## src/rtl/uart_msg_gen.sv

```systemverilog
`default_nettype none
// +---------------------------------------------------------------------------+
// | uart_msg_gen: sends a buffered byte message to a UART, periodic/triggered |
// | Option macro: UART_MSG_CRLF_EN (append CR LF after the buffer bytes)      |
// | Revision: 1.0                                                             |
// +---------------------------------------------------------------------------+
module uart_msg_gen #(
  parameter int DEPTH    = 32,
  parameter int ADDR_W   = 5,
  parameter int PERIOD_W = 24
) (
  input  logic                clk,
  input  logic                rst,
  input  logic                mode,
  input  logic                trig,
  input  logic [PERIOD_W-1:0] period,
  input  logic [ADDR_W:0]     msg_len,
  input  logic                ld_en,
  input  logic [ADDR_W-1:0]   ld_addr,
  input  logic [7:0]          ld_data,
  input  logic                tx_busy,
  output logic [7:0]          write_data,
  output logic                write_en,
  output logic                busy,
  output logic                done,
  output logic                overrun
);

  typedef enum logic [1:0] {
    IDLE  = 2'd0,
    FETCH = 2'd1,
    SEND  = 2'd2,
    WAIT  = 2'd3
  } state_t;

  localparam logic [ADDR_W:0] DEPTH_C = (ADDR_W+1)'(DEPTH);

  state_t               state_q, state_d;
  logic [PERIOD_W-1:0]  timer_q, timer_d;
  logic [ADDR_W:0]      idx_q, idx_d;
  logic [ADDR_W:0]      len_q, len_d;
  logic [7:0]           write_data_q, write_data_d;
  logic                 write_en_q, write_en_d;
  logic                 done_q, done_d;
  logic                 overrun_q, overrun_d;
  logic                 tx_busy_reg_q;
  logic [7:0]           rd_q;
  logic [7:0]           mem_q [DEPTH];

  logic                 timer_hit;
  logic                 start;
  logic                 tx_fall;
  logic [ADDR_W:0]      total;

  // Buffer kept reset-free so it maps onto block RAM; read registered in FETCH
  always_ff @(posedge clk) begin
    if (ld_en && state_q == IDLE) begin
      mem_q[ld_addr] <= ld_data;
    end
    if (state_q == FETCH) begin
      rd_q <= mem_q[idx_q[ADDR_W-1:0]];
    end
  end

  always_comb begin
    timer_hit = 1'b0;
    timer_d   = '0;
    if (!mode && period != '0) begin
      timer_hit = (timer_q == period - PERIOD_W'(1));
      timer_d   = (timer_q >= period - PERIOD_W'(1)) ? '0 : timer_q + PERIOD_W'(1);
    end
  end

  assign start   = timer_hit | (mode & trig);
  assign tx_fall = tx_busy_reg_q & ~tx_busy;

`ifdef UART_MSG_CRLF_EN
  assign total = len_q + (ADDR_W+1)'(2);
`else
  assign total = len_q;
`endif

  always_comb begin
    state_d      = state_q;
    idx_d        = idx_q;
    len_d        = len_q;
    write_data_d = write_data_q;
    write_en_d   = 1'b0;
    done_d       = 1'b0;
    overrun_d    = overrun_q;

    if (start && state_q != IDLE) begin
      overrun_d = 1'b1;
    end

    case (state_q)
      IDLE: begin
        if (start && msg_len != '0) begin
          len_d   = (msg_len > DEPTH_C) ? DEPTH_C : msg_len;
          idx_d   = '0;
          state_d = FETCH;
        end
      end
      FETCH: begin
        state_d = SEND;
      end
      SEND: begin
`ifdef UART_MSG_CRLF_EN
        if (idx_q == len_q) begin
          write_data_d = 8'h0D;
        end else if (idx_q == len_q + (ADDR_W+1)'(1)) begin
          write_data_d = 8'h0A;
        end else begin
          write_data_d = rd_q;
        end
`else
        write_data_d = rd_q;
`endif
        write_en_d = 1'b1;
        idx_d      = idx_q + (ADDR_W+1)'(1);
        state_d    = WAIT;
      end
      WAIT: begin
        if (tx_fall) begin
          if (idx_q >= total) begin
            state_d = IDLE;
            done_d  = 1'b1;
          end else begin
            state_d = FETCH;
          end
        end
      end
      default: begin
        state_d = IDLE;
      end
    endcase
  end

  always_ff @(posedge clk) begin
    if (rst) begin
      state_q       <= IDLE;
      timer_q       <= '0;
      idx_q         <= '0;
      len_q         <= '0;
      write_data_q  <= 8'h00;
      write_en_q    <= 1'b0;
      done_q        <= 1'b0;
      overrun_q     <= 1'b0;
      tx_busy_reg_q <= 1'b0;
    end else begin
      state_q       <= state_d;
      timer_q       <= timer_d;
      idx_q         <= idx_d;
      len_q         <= len_d;
      write_data_q  <= write_data_d;
      write_en_q    <= write_en_d;
      done_q        <= done_d;
      overrun_q     <= overrun_d;
      tx_busy_reg_q <= tx_busy;
    end
  end

  assign write_data = write_data_q;
  assign write_en   = write_en_q;
  assign busy       = (state_q != IDLE);
  assign done       = done_q;
  assign overrun    = overrun_q;

endmodule
`default_nettype wire
```

## config.mk

```make
export PLATFORM = ihp-sg13g2
export DESIGN_NAME = uart_msg_gen
export DESIGN_NICKNAME = d
export VERILOG_FILES = /design/src/rtl/uart_msg_gen.sv
export SDC_FILE = /design/constraint.sdc
export NUM_CORES = 1
export LEC_CHECK = 0
export CAP_MARGIN = 20
export CORE_MARGIN = 20
export CORE_UTILIZATION = 30
export DETAILED_ROUTE_END_ITERATION = 12
export DONT_BUFFER_PORTS = 1
export PLACE_DENSITY_LB_ADDON = 0.15
export SETUP_SLACK_MARGIN = 0.2
export SLEW_MARGIN = 0
export SYNTH_ARGS = -nofsm -noshare
export SYNTH_HDL_FRONTEND = slang
export SYNTH_SLANG_ARGS = --single-unit
```

## constraint.sdc

```tcl
create_clock -name clk -period 2.6 [get_ports clk]
set_input_delay 0 -clock clk [delete_from_list [all_inputs] [get_ports clk]]
set_output_delay 0 -clock clk [all_outputs]
set_load 0.02 [all_outputs]
```

==> impl_metrics.yaml, run 1 <==
status:
  status: "finished clean"
global_routing:
  antenna_found_initial: 0
  first_global_vias: 11000
  grt_max_degree: 33
  grt_pass1_wl_um: 85700
  grt_overflow_total: 0
  track_usage: 0.0602
timing:
  setup_viol: 0
  tightest_slew_ps: 463
  rsz0062_at_grt: "no"
  drv_fanout: 0
  max_freq_mhz: 491
  fin_ws_ps: 563
  maxSlewHeadroom: 0.815
  fin_tns_setup_ps: 0
  finalClockSkew_ps: 7.06
  hold_viol: 0
  period_share: 0.783
  holdWs_ps: 34.5
  period_needed_ps: 2040
  maxSlewViolCount: 0
die:
  die-area_mm2: 0.125
  ios: 61
  fp.dieH_um: 353
  core_area_mm2: 0.0969
  num_rows: 82
  initial_core_util: 0.303
  die_x_um: 353
  taps: 0
cts:
  clk_path_buf_depth: 3
  htreeDepth: 3
  clock_latency_ps: 270
  cts_buffers: 49
  cts.sinks: 314
  root_buffer: "buf_16"
  cts_setup_buffers: 0
  path_clk_slew_ps: 30
  cts_tree: "done"
power_and_ir_drop:
  peakVddDrop_mv: 5.13
  cellLeakagePower_uw: 4.12
  powerDensity_mw_per_mm2: 390
  power_uw: 13200
critical_path:
  cp-start-kind: "input port"
  cp.required_ps: 2750
  crit_slowest_cell: "and4_1"
  worstPathMaxFanout: 8
  criticalPathCategory: "in -> reg"
  path_cells: "nor4_2 -> and4_1 -> buf_1 -> nand3_1 -> a221oi_1 -> and4_1 -> nand3b_1 -> o21ai_1 -> buf_1 -> nand3b_1 -> a21oi_1"
  worstPathArrival_ps: 2180
  worst_setup_path_end_kind: "register"
  critPathMaxStageDelay_ps: 350
synthesis:
  synth_compound_gate_area_share: 0.0437
  synth_comb_area_leader: "multiplexers"
  syn_area_mm2: 0.0294
  ys_ff_latch: 314
  synth.avg_cell_area_um2: 21.9
  yosysSeqAreaShare: 0.523
  ys.flop_type: "dfrbpq_1"
  yosysWarnings: 1
  yosysUniqueCellTypes: 35
  synthCells: 1342
  synth_xor_area_frac: 0.0202
  synth_area_leaders: "dfrbpq_1 (52%), mux2_1 (16%), mux4_1 (9.7%)"
  yosysTopAreaCellShare: 0.523
  yosysTopAreaCell: "dfrbpq_1"
  synth-simple-area-share: 0.102
  muxShareOfSynthArea: 0.262
route:
  drtIter0Drc: 417
  vias: 10200
  ant_nets: 0
  drc: 0
  drt-pass1-iter-count: 4
  routed.top_layer: "Metal4"
  wl_per_cell_um: 34.4
  wl_metal4_um: 310
  finalWirelength_um: 58600
  drt-metal2-wl_um: 29600
  wl_metal3_um: 28700
  via_per_inst: 6.00
min_path:
  hp-class: "in -> reg"
placed_design:
  placed_cell_area_mm2: 0.0311
  routabilityCongestion: 0.502
  post-place-ws_ps: 292
  dp_hpwl_um: 40900
  numPortBuffers: 0
finish:
  antenna_cells: 0
  final_cell_mix: "dfrbpq_1 (314), tiehi (314), mux2_1 (267)"
  stdcell_area_mm2: 0.0340
  final_net_count: 1754
  drive_gt1_frac: 0.0399
  area_growth_pct: 15.6
job:
  maxCapViolCount: 0
[worst paths after layout]
check             slack [ps]  cells past startpoint       start           to
setup reg to reg         570                     11  timer_q[9]     len_q[4]
hold reg to reg          280                      2     rd_q[5]      rd_q[5]
setup / recovery         560                     11   period[1]     len_q[4]
hold / removal            30                      3        mode  timer_q[20]
[layout make-up]
type | count | area, µm²
timing repair buffer | 147 | 1270
tie | 314 | 2280
clock buffer | 50 | 2270
multi-input combinational | 844 | 12600
fill | 5999 | 62900
inverter | 35 | 191
sequential | 314 | 15400
[worst max-delay path: cells and delay by family]
family	cells	cell delay (ps)
AO/OA/AOI/OAI	3	540
buffers and inverters	2	370
AND/OR/NAND/NOR	6	1290
[sequential cells by signal (all words and copies together) (netlist names)]
register,flops
mem_q,256
timer_q,24
rd_q,8
write_data,8
idx_q,6
len_q,6
state_q,2
done,1
overrun,1
tx_busy_reg_q,1
write_en,1
[what timing repair did]
| item | in CTS | in global routing |
|---|---|---|
| hold endpoints to repair | 278 | 0 |
| hold buffers | 19 | 0 |
| gates resized for setup | 0 | 0 |
[cells in the mapped netlist (20+ instances only)]
library cell and instances:
nor2b_1 20, mux4_1 75, nand2b_1 29, mux2_1 267, a21oi_1 56, nand3_1 30
dfrbpq_1 314, o21ai_1 50, xnor2_1 22, nand2_1 79, inv_1 35, buf_1 130
nor3_1 37, nor2_1 56
[where the power goes]
group / total [µW] / switching, µW / internal, µW
sequential: 7870 / 269 / 7600
combinational: 1100 / 436 / 668
clock: 4280 / 1480 / 2800
[cell families after synthesis]
logic type                count (synthesis)
and+or+nand+nor                         330
muxes                                   342
DFF                                     314
AOI/OAI and AO/OA                       131
other                                     1
buffers and inverters                   183
xor gates and xnor gates                 41
[layer usage]
layer | vias up | GRT usage
Metal4 | 0 | 0
Metal1 | 5503 | -
Metal5 | - | 0
Metal3 | 43 | 0.109
Metal2 | 4682 | 0.134
[stage by stage]
| step | util | cells |
|---|---|---|
| finish | 0.351 | 1704 |
| global route | 0.351 | 1704 |
| CTS | 0.347 | 1660 |
| detailed placement | 0.321 | 1591 |
| global placement | 0.321 | 1591 |
| floorplan | - | 1655 |
(Power assumes the default switching activity.)
==> inputs of run 2 (changes only) <==
clock period = 1.9 ns   (was 2.6 ns; I/O delays follow)
==> run 2 against run 1 <==
Compared with the run above: sequential cell count did not move; global-route usage barely moved; register-to-register slack got worse by 380 ps; sequential power rose by 37%; design area rose by 3.8%; clock skew fell by 1.0 ps; critical path type is now reg -> reg.
==> impl_metrics.yaml, run 2 (synthesis gave the netlist of run 1 again) <==
status:
  status: "finished clean"
placed_design:
  placed_cell_area_mm2: 0.0316
  dp_hpwl_um: 41500
  numPortBuffers: 0
  routabilityCongestion: 0.500
cts:
  htreeDepth: 3
  cts_tree: "done"
  path_clk_slew_ps: 20
  root_buffer: "buf_16"
  cts_buffers: 49
  clk_path_buf_depth: 3
  clock_latency_ps: 270
  cts.sinks: 314
route:
  via_per_inst: 5.87
  drtIter0Drc: 421
  finalWirelength_um: 59600
  wl_per_cell_um: 33.4
  drc: 0
  ant_nets: 0
  vias: 10500
  drt-pass1-iter-count: 4
power_and_ir_drop:
  intPower_uw: 15200
  p_sw_frac: 0.164
  pwr-share-comb: 0.086
  p_seq_frac: 0.593
  peakVddDrop_mv: 5.82
  power_switching_uw: 2980
  power_uw: 18200
  clock_power_share: 0.321
  cellLeakagePower_uw: 4.06
  powerDensity_mw_per_mm2: 515
timing:
  rsz0062_at_grt: "yes"
  finalClockSkew_ps: 6.04
  maxSlewHeadroom: 0.863
  period_needed_ps: 1710
  max_freq_mhz: 586
  drv_fanout: 0
  fin_tns_setup_ps: 0
  maxSlewViolCount: 0
  tightest_slew_ps: 345
  hold_viol: 0
  setup_viol: 0
  period_share: 0.898
global_routing:
  grt_pass1_wl_um: 86700
  grt_overflow_total: 0
  antenna_found_initial: 0
  first_global_vias: 11300
  grt_max_degree: 33
  track_usage: 0.0605
critical_path:
  worst_setup_path_end_kind: "register"
  worstPathMaxFanout: 5
  cp-start-kind: "register"
  criticalPathCategory: "reg -> reg"
  worstPathArrival_ps: 1850
  rrSetupSlack_ps: 190
  cp.required_ps: 2040
die:
  core_area_mm2: 0.0969
  ios: 61
  fp.dieH_um: 353
  die_x_um: 353
  initial_core_util: 0.303
  die-area_mm2: 0.125
  taps: 0
  num_rows: 82
finish:
  antenna_cells: 0
  final_cell_mix: "tiehi (314), dfrbpq_1 (302), mux2_1 (267)"
  largest_reg_flops: 256
  area_growth_pct: 20.0
  top_regs: "mem_q: 256 flops, timer_q: 24 flops"
  mostFrequentLayoutCell: "tiehi"
  final_net_count: 1833
  stdcell_area_mm2: 0.0353
  final.fill_count: 5947
  drive_gt1_frac: 0.0948
  regMostFlops: "mem_q"
min_path:
  hp-class: "in -> reg"
job:
  maxCapViolCount: 0
==> run 2: metrics by stage <==
stage               hold WS, ps  utilization  setup WS (ps)  cells
finish                     55.6        0.364            193   1783
global route               58.1        0.364           50.6   1783
CTS                        14.7        0.356            193   1722
detailed placement         63.4        0.326          -42.6   1629
global placement           63.8        0.326          -2.94   1629
floorplan                  97.1            -            176   1655
==> run 2: routing by layer <==
layer | up-vias | track usage | wire length, µm
Metal4 | 2 | 0 | 405
Metal2 | 4718 | 0.134 | 30200
Metal5 | - | 0 | 6
Metal1 | 5671 | - | -
Metal3 | 71 | 0.109 | 29000
==> run 2: power groups by stage <==
stage | Clock [µW] | Sequential [µW] | Combinational [µW]
finish | 5820 | 10800 | 1560
global route | 6200 | 10900 | 1720
detailed placement | 0 | 10800 | 1420
floorplan | 0 | 10700 | 1230
CTS | 5950 | 10800 | 1540
global placement | 0 | 10800 | 1420
==> run 2: worst paths after layout <==
check              from         end  depth (start not counted)
max          timer_q[4]    idx_q[1]                         11
min          msg_len[4]  state_q[0]                          4
max reg2reg  timer_q[4]    idx_q[1]                         11
min reg2reg     rd_q[2]     rd_q[2]                          2
==> run 2: what timing repair did <==
item	in CTS	in global routing
hold buffers	27	0
setup buffers	16	17
hold endpoints to repair	278	0
resized for setup	22	50
endpoints found under the setup margin	36	72
pin swaps	15	34
cloned	0	0
==> run 2: final cells by class <==
class / instances / area, µm² / area share
Inverter: 35 / 191 / 0.00540
Sequential cell: 314 / 15400 / 0.437
Clock buffer: 50 / 2270 / 0.0643
Multi-Input combinational cell: 844 / 12900 / 0.365
Tie cell: 314 / 2280 / 0.0646
Timing Repair Buffer: 226 / 2250 / 0.0638
==> run 2: worst max-delay path, cell delays in order (launching register included) <==
cell and delay (ps):
dfrbpq_2 200, nor2b_2 110, mux2_1 130, nand3_1 110, buf_1 100, a221oi_1 200, buf_1 110, buf_1 60
nand3_1 80, o21ai_1 190, a21o_2 210, o21ai_1 60
==> inputs of run 3 (changes only) <==
ABC_AREA = 1   (was default)
TNS_END_PERCENT = 5   (was default)
==> run 3 against run 2 <==
Compared with the run above: the flow now finishes with violations (max-fanout violations, negative setup slack); via count is 29% higher; clock power rose by 1%; clock-buffer cell count is the same; hold slack got worse by 33 ps; first-iteration DRC count increased by 45%; die area is 4.7% lower; global-route usage up 1.3 points.
==> impl_metrics.yaml, run 3 <==
status:
  status: "finished, violations left"
  violations: "max-fanout violations, negative setup slack"
power_and_ir_drop:
  cellLeakagePower_uw: 3.63
  p_sw_frac: 0.188
  powerDensity_mw_per_mm2: 528
  pwr-share-comb: 0.095
  power_switching_uw: 3500
  clock_power_share: 0.316
  intPower_uw: 15200
  peakVddDrop_mv: 28.2
  p_seq_frac: 0.589
global_routing:
  antenna_found_initial: 0
  grt_pass1_wl_um: 99400
  track_usage: 0.0734
  grt_max_degree: 18
  first_global_vias: 13700
  grt_overflow_total: 0
min_path:
  hold_start: "ld_addr[3]"
  hp-class: "in -> reg"
  whs_endpoint: "mem_q[23][2]"
  hold_path_depth: 3
placed_design:
  numPortBuffers: 0
  dp.cells: 2290
  routabilityCongestion: 0.490
  dp_hpwl_um: 51300
  placed_cell_area_mm2: 0.0319
synthesis:
  yosysMostFrequentCell: "nand2_1"
  ys_ff_latch: 314
  ys.flop_type: "dfrbpq_1"
  yosysTopAreaCellShare: 0.552
  yosysWarnings: 1
  synth.avg_cell_area_um2: 15.7
  yosysTopAreaCell: "dfrbpq_1"
  yosysUniqueCellTypes: 31
  synth_area_leaders: "dfrbpq_1 (55%), o21ai_1 (11%), nand2_1 (10%)"
  yosysSeqAreaShare: 0.552
  synthCells: 1777
  syn_area_mm2: 0.0279
  synthTopCellsByCount: "nand2_1 (395), o21ai_1 (330), dfrbpq_1 (314), buf_1 (113), a21oi_1 (104)"
route:
  ant_nets: 0
  drtIter0Drc: 612
  drt-metal2-wl_um: 35100
  wl_metal4_um: 1270
  finalWirelength_um: 67600
  wl_metal3_um: 31200
  wl_per_cell_um: 27.9
  drt-pass1-iter-count: 4
  drc: 0
  via_per_inst: 5.59
  vias: 13500
die:
  die-area_mm2: 0.119
  num_rows: 79
  core_area_mm2: 0.0909
  ios: 61
  fp.dieH_um: 345
  die_x_um: 345
  taps: 0
  initial_core_util: 0.307
finish:
  final_cell_mix: "nand2_1 (368), o21ai_1 (330), tiehi (314)"
  area_growth_pct: 26.9
  antenna_cells: 0
  largest_reg_flops: 256
  stdcell_area_mm2: 0.0353
  mostFrequentLayoutCell: "nand2_1"
  fin_util: 0.389
  regMostFlops: "mem_q"
  drive_gt1_frac: 0.100
  top_regs: "mem_q: 256 flops, timer_q: 24 flops"
  final_net_count: 2470
  layoutNonFillerInstCount: 2420
timing:
  maxSlewViolCount: 0
  maxSlewHeadroom: 0.801
  drv_fanout: 1
  hold_viol: 0
  rsz0062_at_grt: "yes"
  period_share: 1.10
  fin_ws_ps: -196
  fin_tns_setup_ps: -1240
  tightest_slew_ps: 498
  setup_viol: 18
  finalClockSkew_ps: 9.71
  max_freq_mhz: 477
  period_needed_ps: 2100
cts:
  path_clk_slew_ps: 30
  cts_tree: "done"
  root_buffer: "buf_16"
  cts_buffers: 49
  htreeDepth: 3
  cts.sinks: 314
  clock_latency_ps: 280
  clk_path_buf_depth: 3
critical_path:
  criticalPathCategory: "reg -> reg"
  cp-start-kind: "register"
  rrSetupSlack_ps: -200
  cp.required_ps: 2060
  r2r_end: "timer_q[9]"
  worstReg2RegStart: "timer_q[1]"
  worst_setup_path_end_kind: "register"
  worstPathMaxFanout: 2
  rr_worst_depth: 25
  worstPathArrival_ps: 2250
job:
  maxCapViolCount: 0
==> run 3: cell types whose count changed after synthesis, moves of 12 or more <==
cell	delta
buf_1	-17
nand3b_1	-12
a22oi_1	+24
xor2_1	-13
nand2b_1	+21
o21ai_1	+280
mux4_1	-75
inv_1	+68
nand2_1	+316
a21oi_1	+48
nand3_1	+65
nor2_2	+22
mux2_1	-265
==> run 3: how the worst max path moves through the flow <==
| stage | startpoint | endpoint | slack (ps) | cells past startpoint |
|---|---|---|---|---|
| 3_5_place_dp | period[1] | len_q[4] | -380 | 23 |
| 4_1_cts | period[1] | len_q[4] | -30 | 22 |
| 2_1_floorplan | timer_q[0] | timer_q[23] | -210 | 20 |
| 5_1_grt | timer_q[1] | timer_q[9] | -330 | 25 |
| 3_3_place_gp | period[1] | len_q[3] | -290 | 23 |
| 6_report | timer_q[1] | timer_q[9] | -200 | 25 |
==> run 3: layout make-up <==
class | instances | area [µm²]
multi-input cells | 1241 | 11200
flip-flops and latches | 314 | 15400
fillers | 5798 | 55500
tie cells | 314 | 2280
inverters | 104 | 588
repair buffers | 397 | 3620
clock buffers | 50 | 2270
==> run 3: what timing repair did <==
item	4_1_cts	5_1_grt
resized for setup	31	56
hold buffers	13	8
setup endpoints to repair	76	119
endpoints found under the hold margin	32	14
setup buffers	52	7
pin swaps	29	34
==> run 3: cell families after synthesis <==
logic type | after synthesis | share of synthesized area
muxes | 2 | 0.00130
and+or+nand+nor | 716 | 0.210
DFF | 314 | 0.552
other | 1 | 0.000261
AOI/OAI and AO/OA | 491 | 0.167
buffers and inverters | 221 | 0.0530
xor gates and xnor gates | 32 | 0.0167
==> run 3: per-stage QoR <==
stage               power [µW]  hold slack [ps]  setup slack (ps)
floorplan                12100             91.4              -211
global placement         12700             64.7              -291
detailed placement       12800             67.9              -377
CTS                      18700             -268             -30.5
global route             19300             18.1              -333
finish                   18700             22.4              -196
==> run 3: worst max-delay path, cell delays in order, from the launching register on <==
cell,delay (ps)
dfrbpq_1,180
nand2_2,60
nor3_2,120
nand2_2,90
nor3_2,120
nand2_2,70
nor2b_2,70
buf_1,70
buf_1,60
buf_1,70
buf_2,80
buf_2,70
buf_1,60
buf_1,60
buf_1,60
buf_1,60
buf_2,70
buf_2,70
buf_1,60
buf_1,70
buf_1,70
buf_1,60
buf_1,60
buf_1,70
xnor2_1,90
nor2_1,40
==> run 3: layer usage <==
layer,GRT usage,part of all wire
Metal3,0.124,0.46
Metal4,0,0.019
Metal2,0.174,0.52
Metal5,0,0
==> run 3: power groups by stage <==
stage	logic, µW	clock network (µW)	registers [µW]
floorplan	1170	0	10900
global route	2020	6200	11100
finish	1770	5890	11000
CTS	1730	5950	11000
global placement	1660	0	11100
detailed placement	1690	0	11100
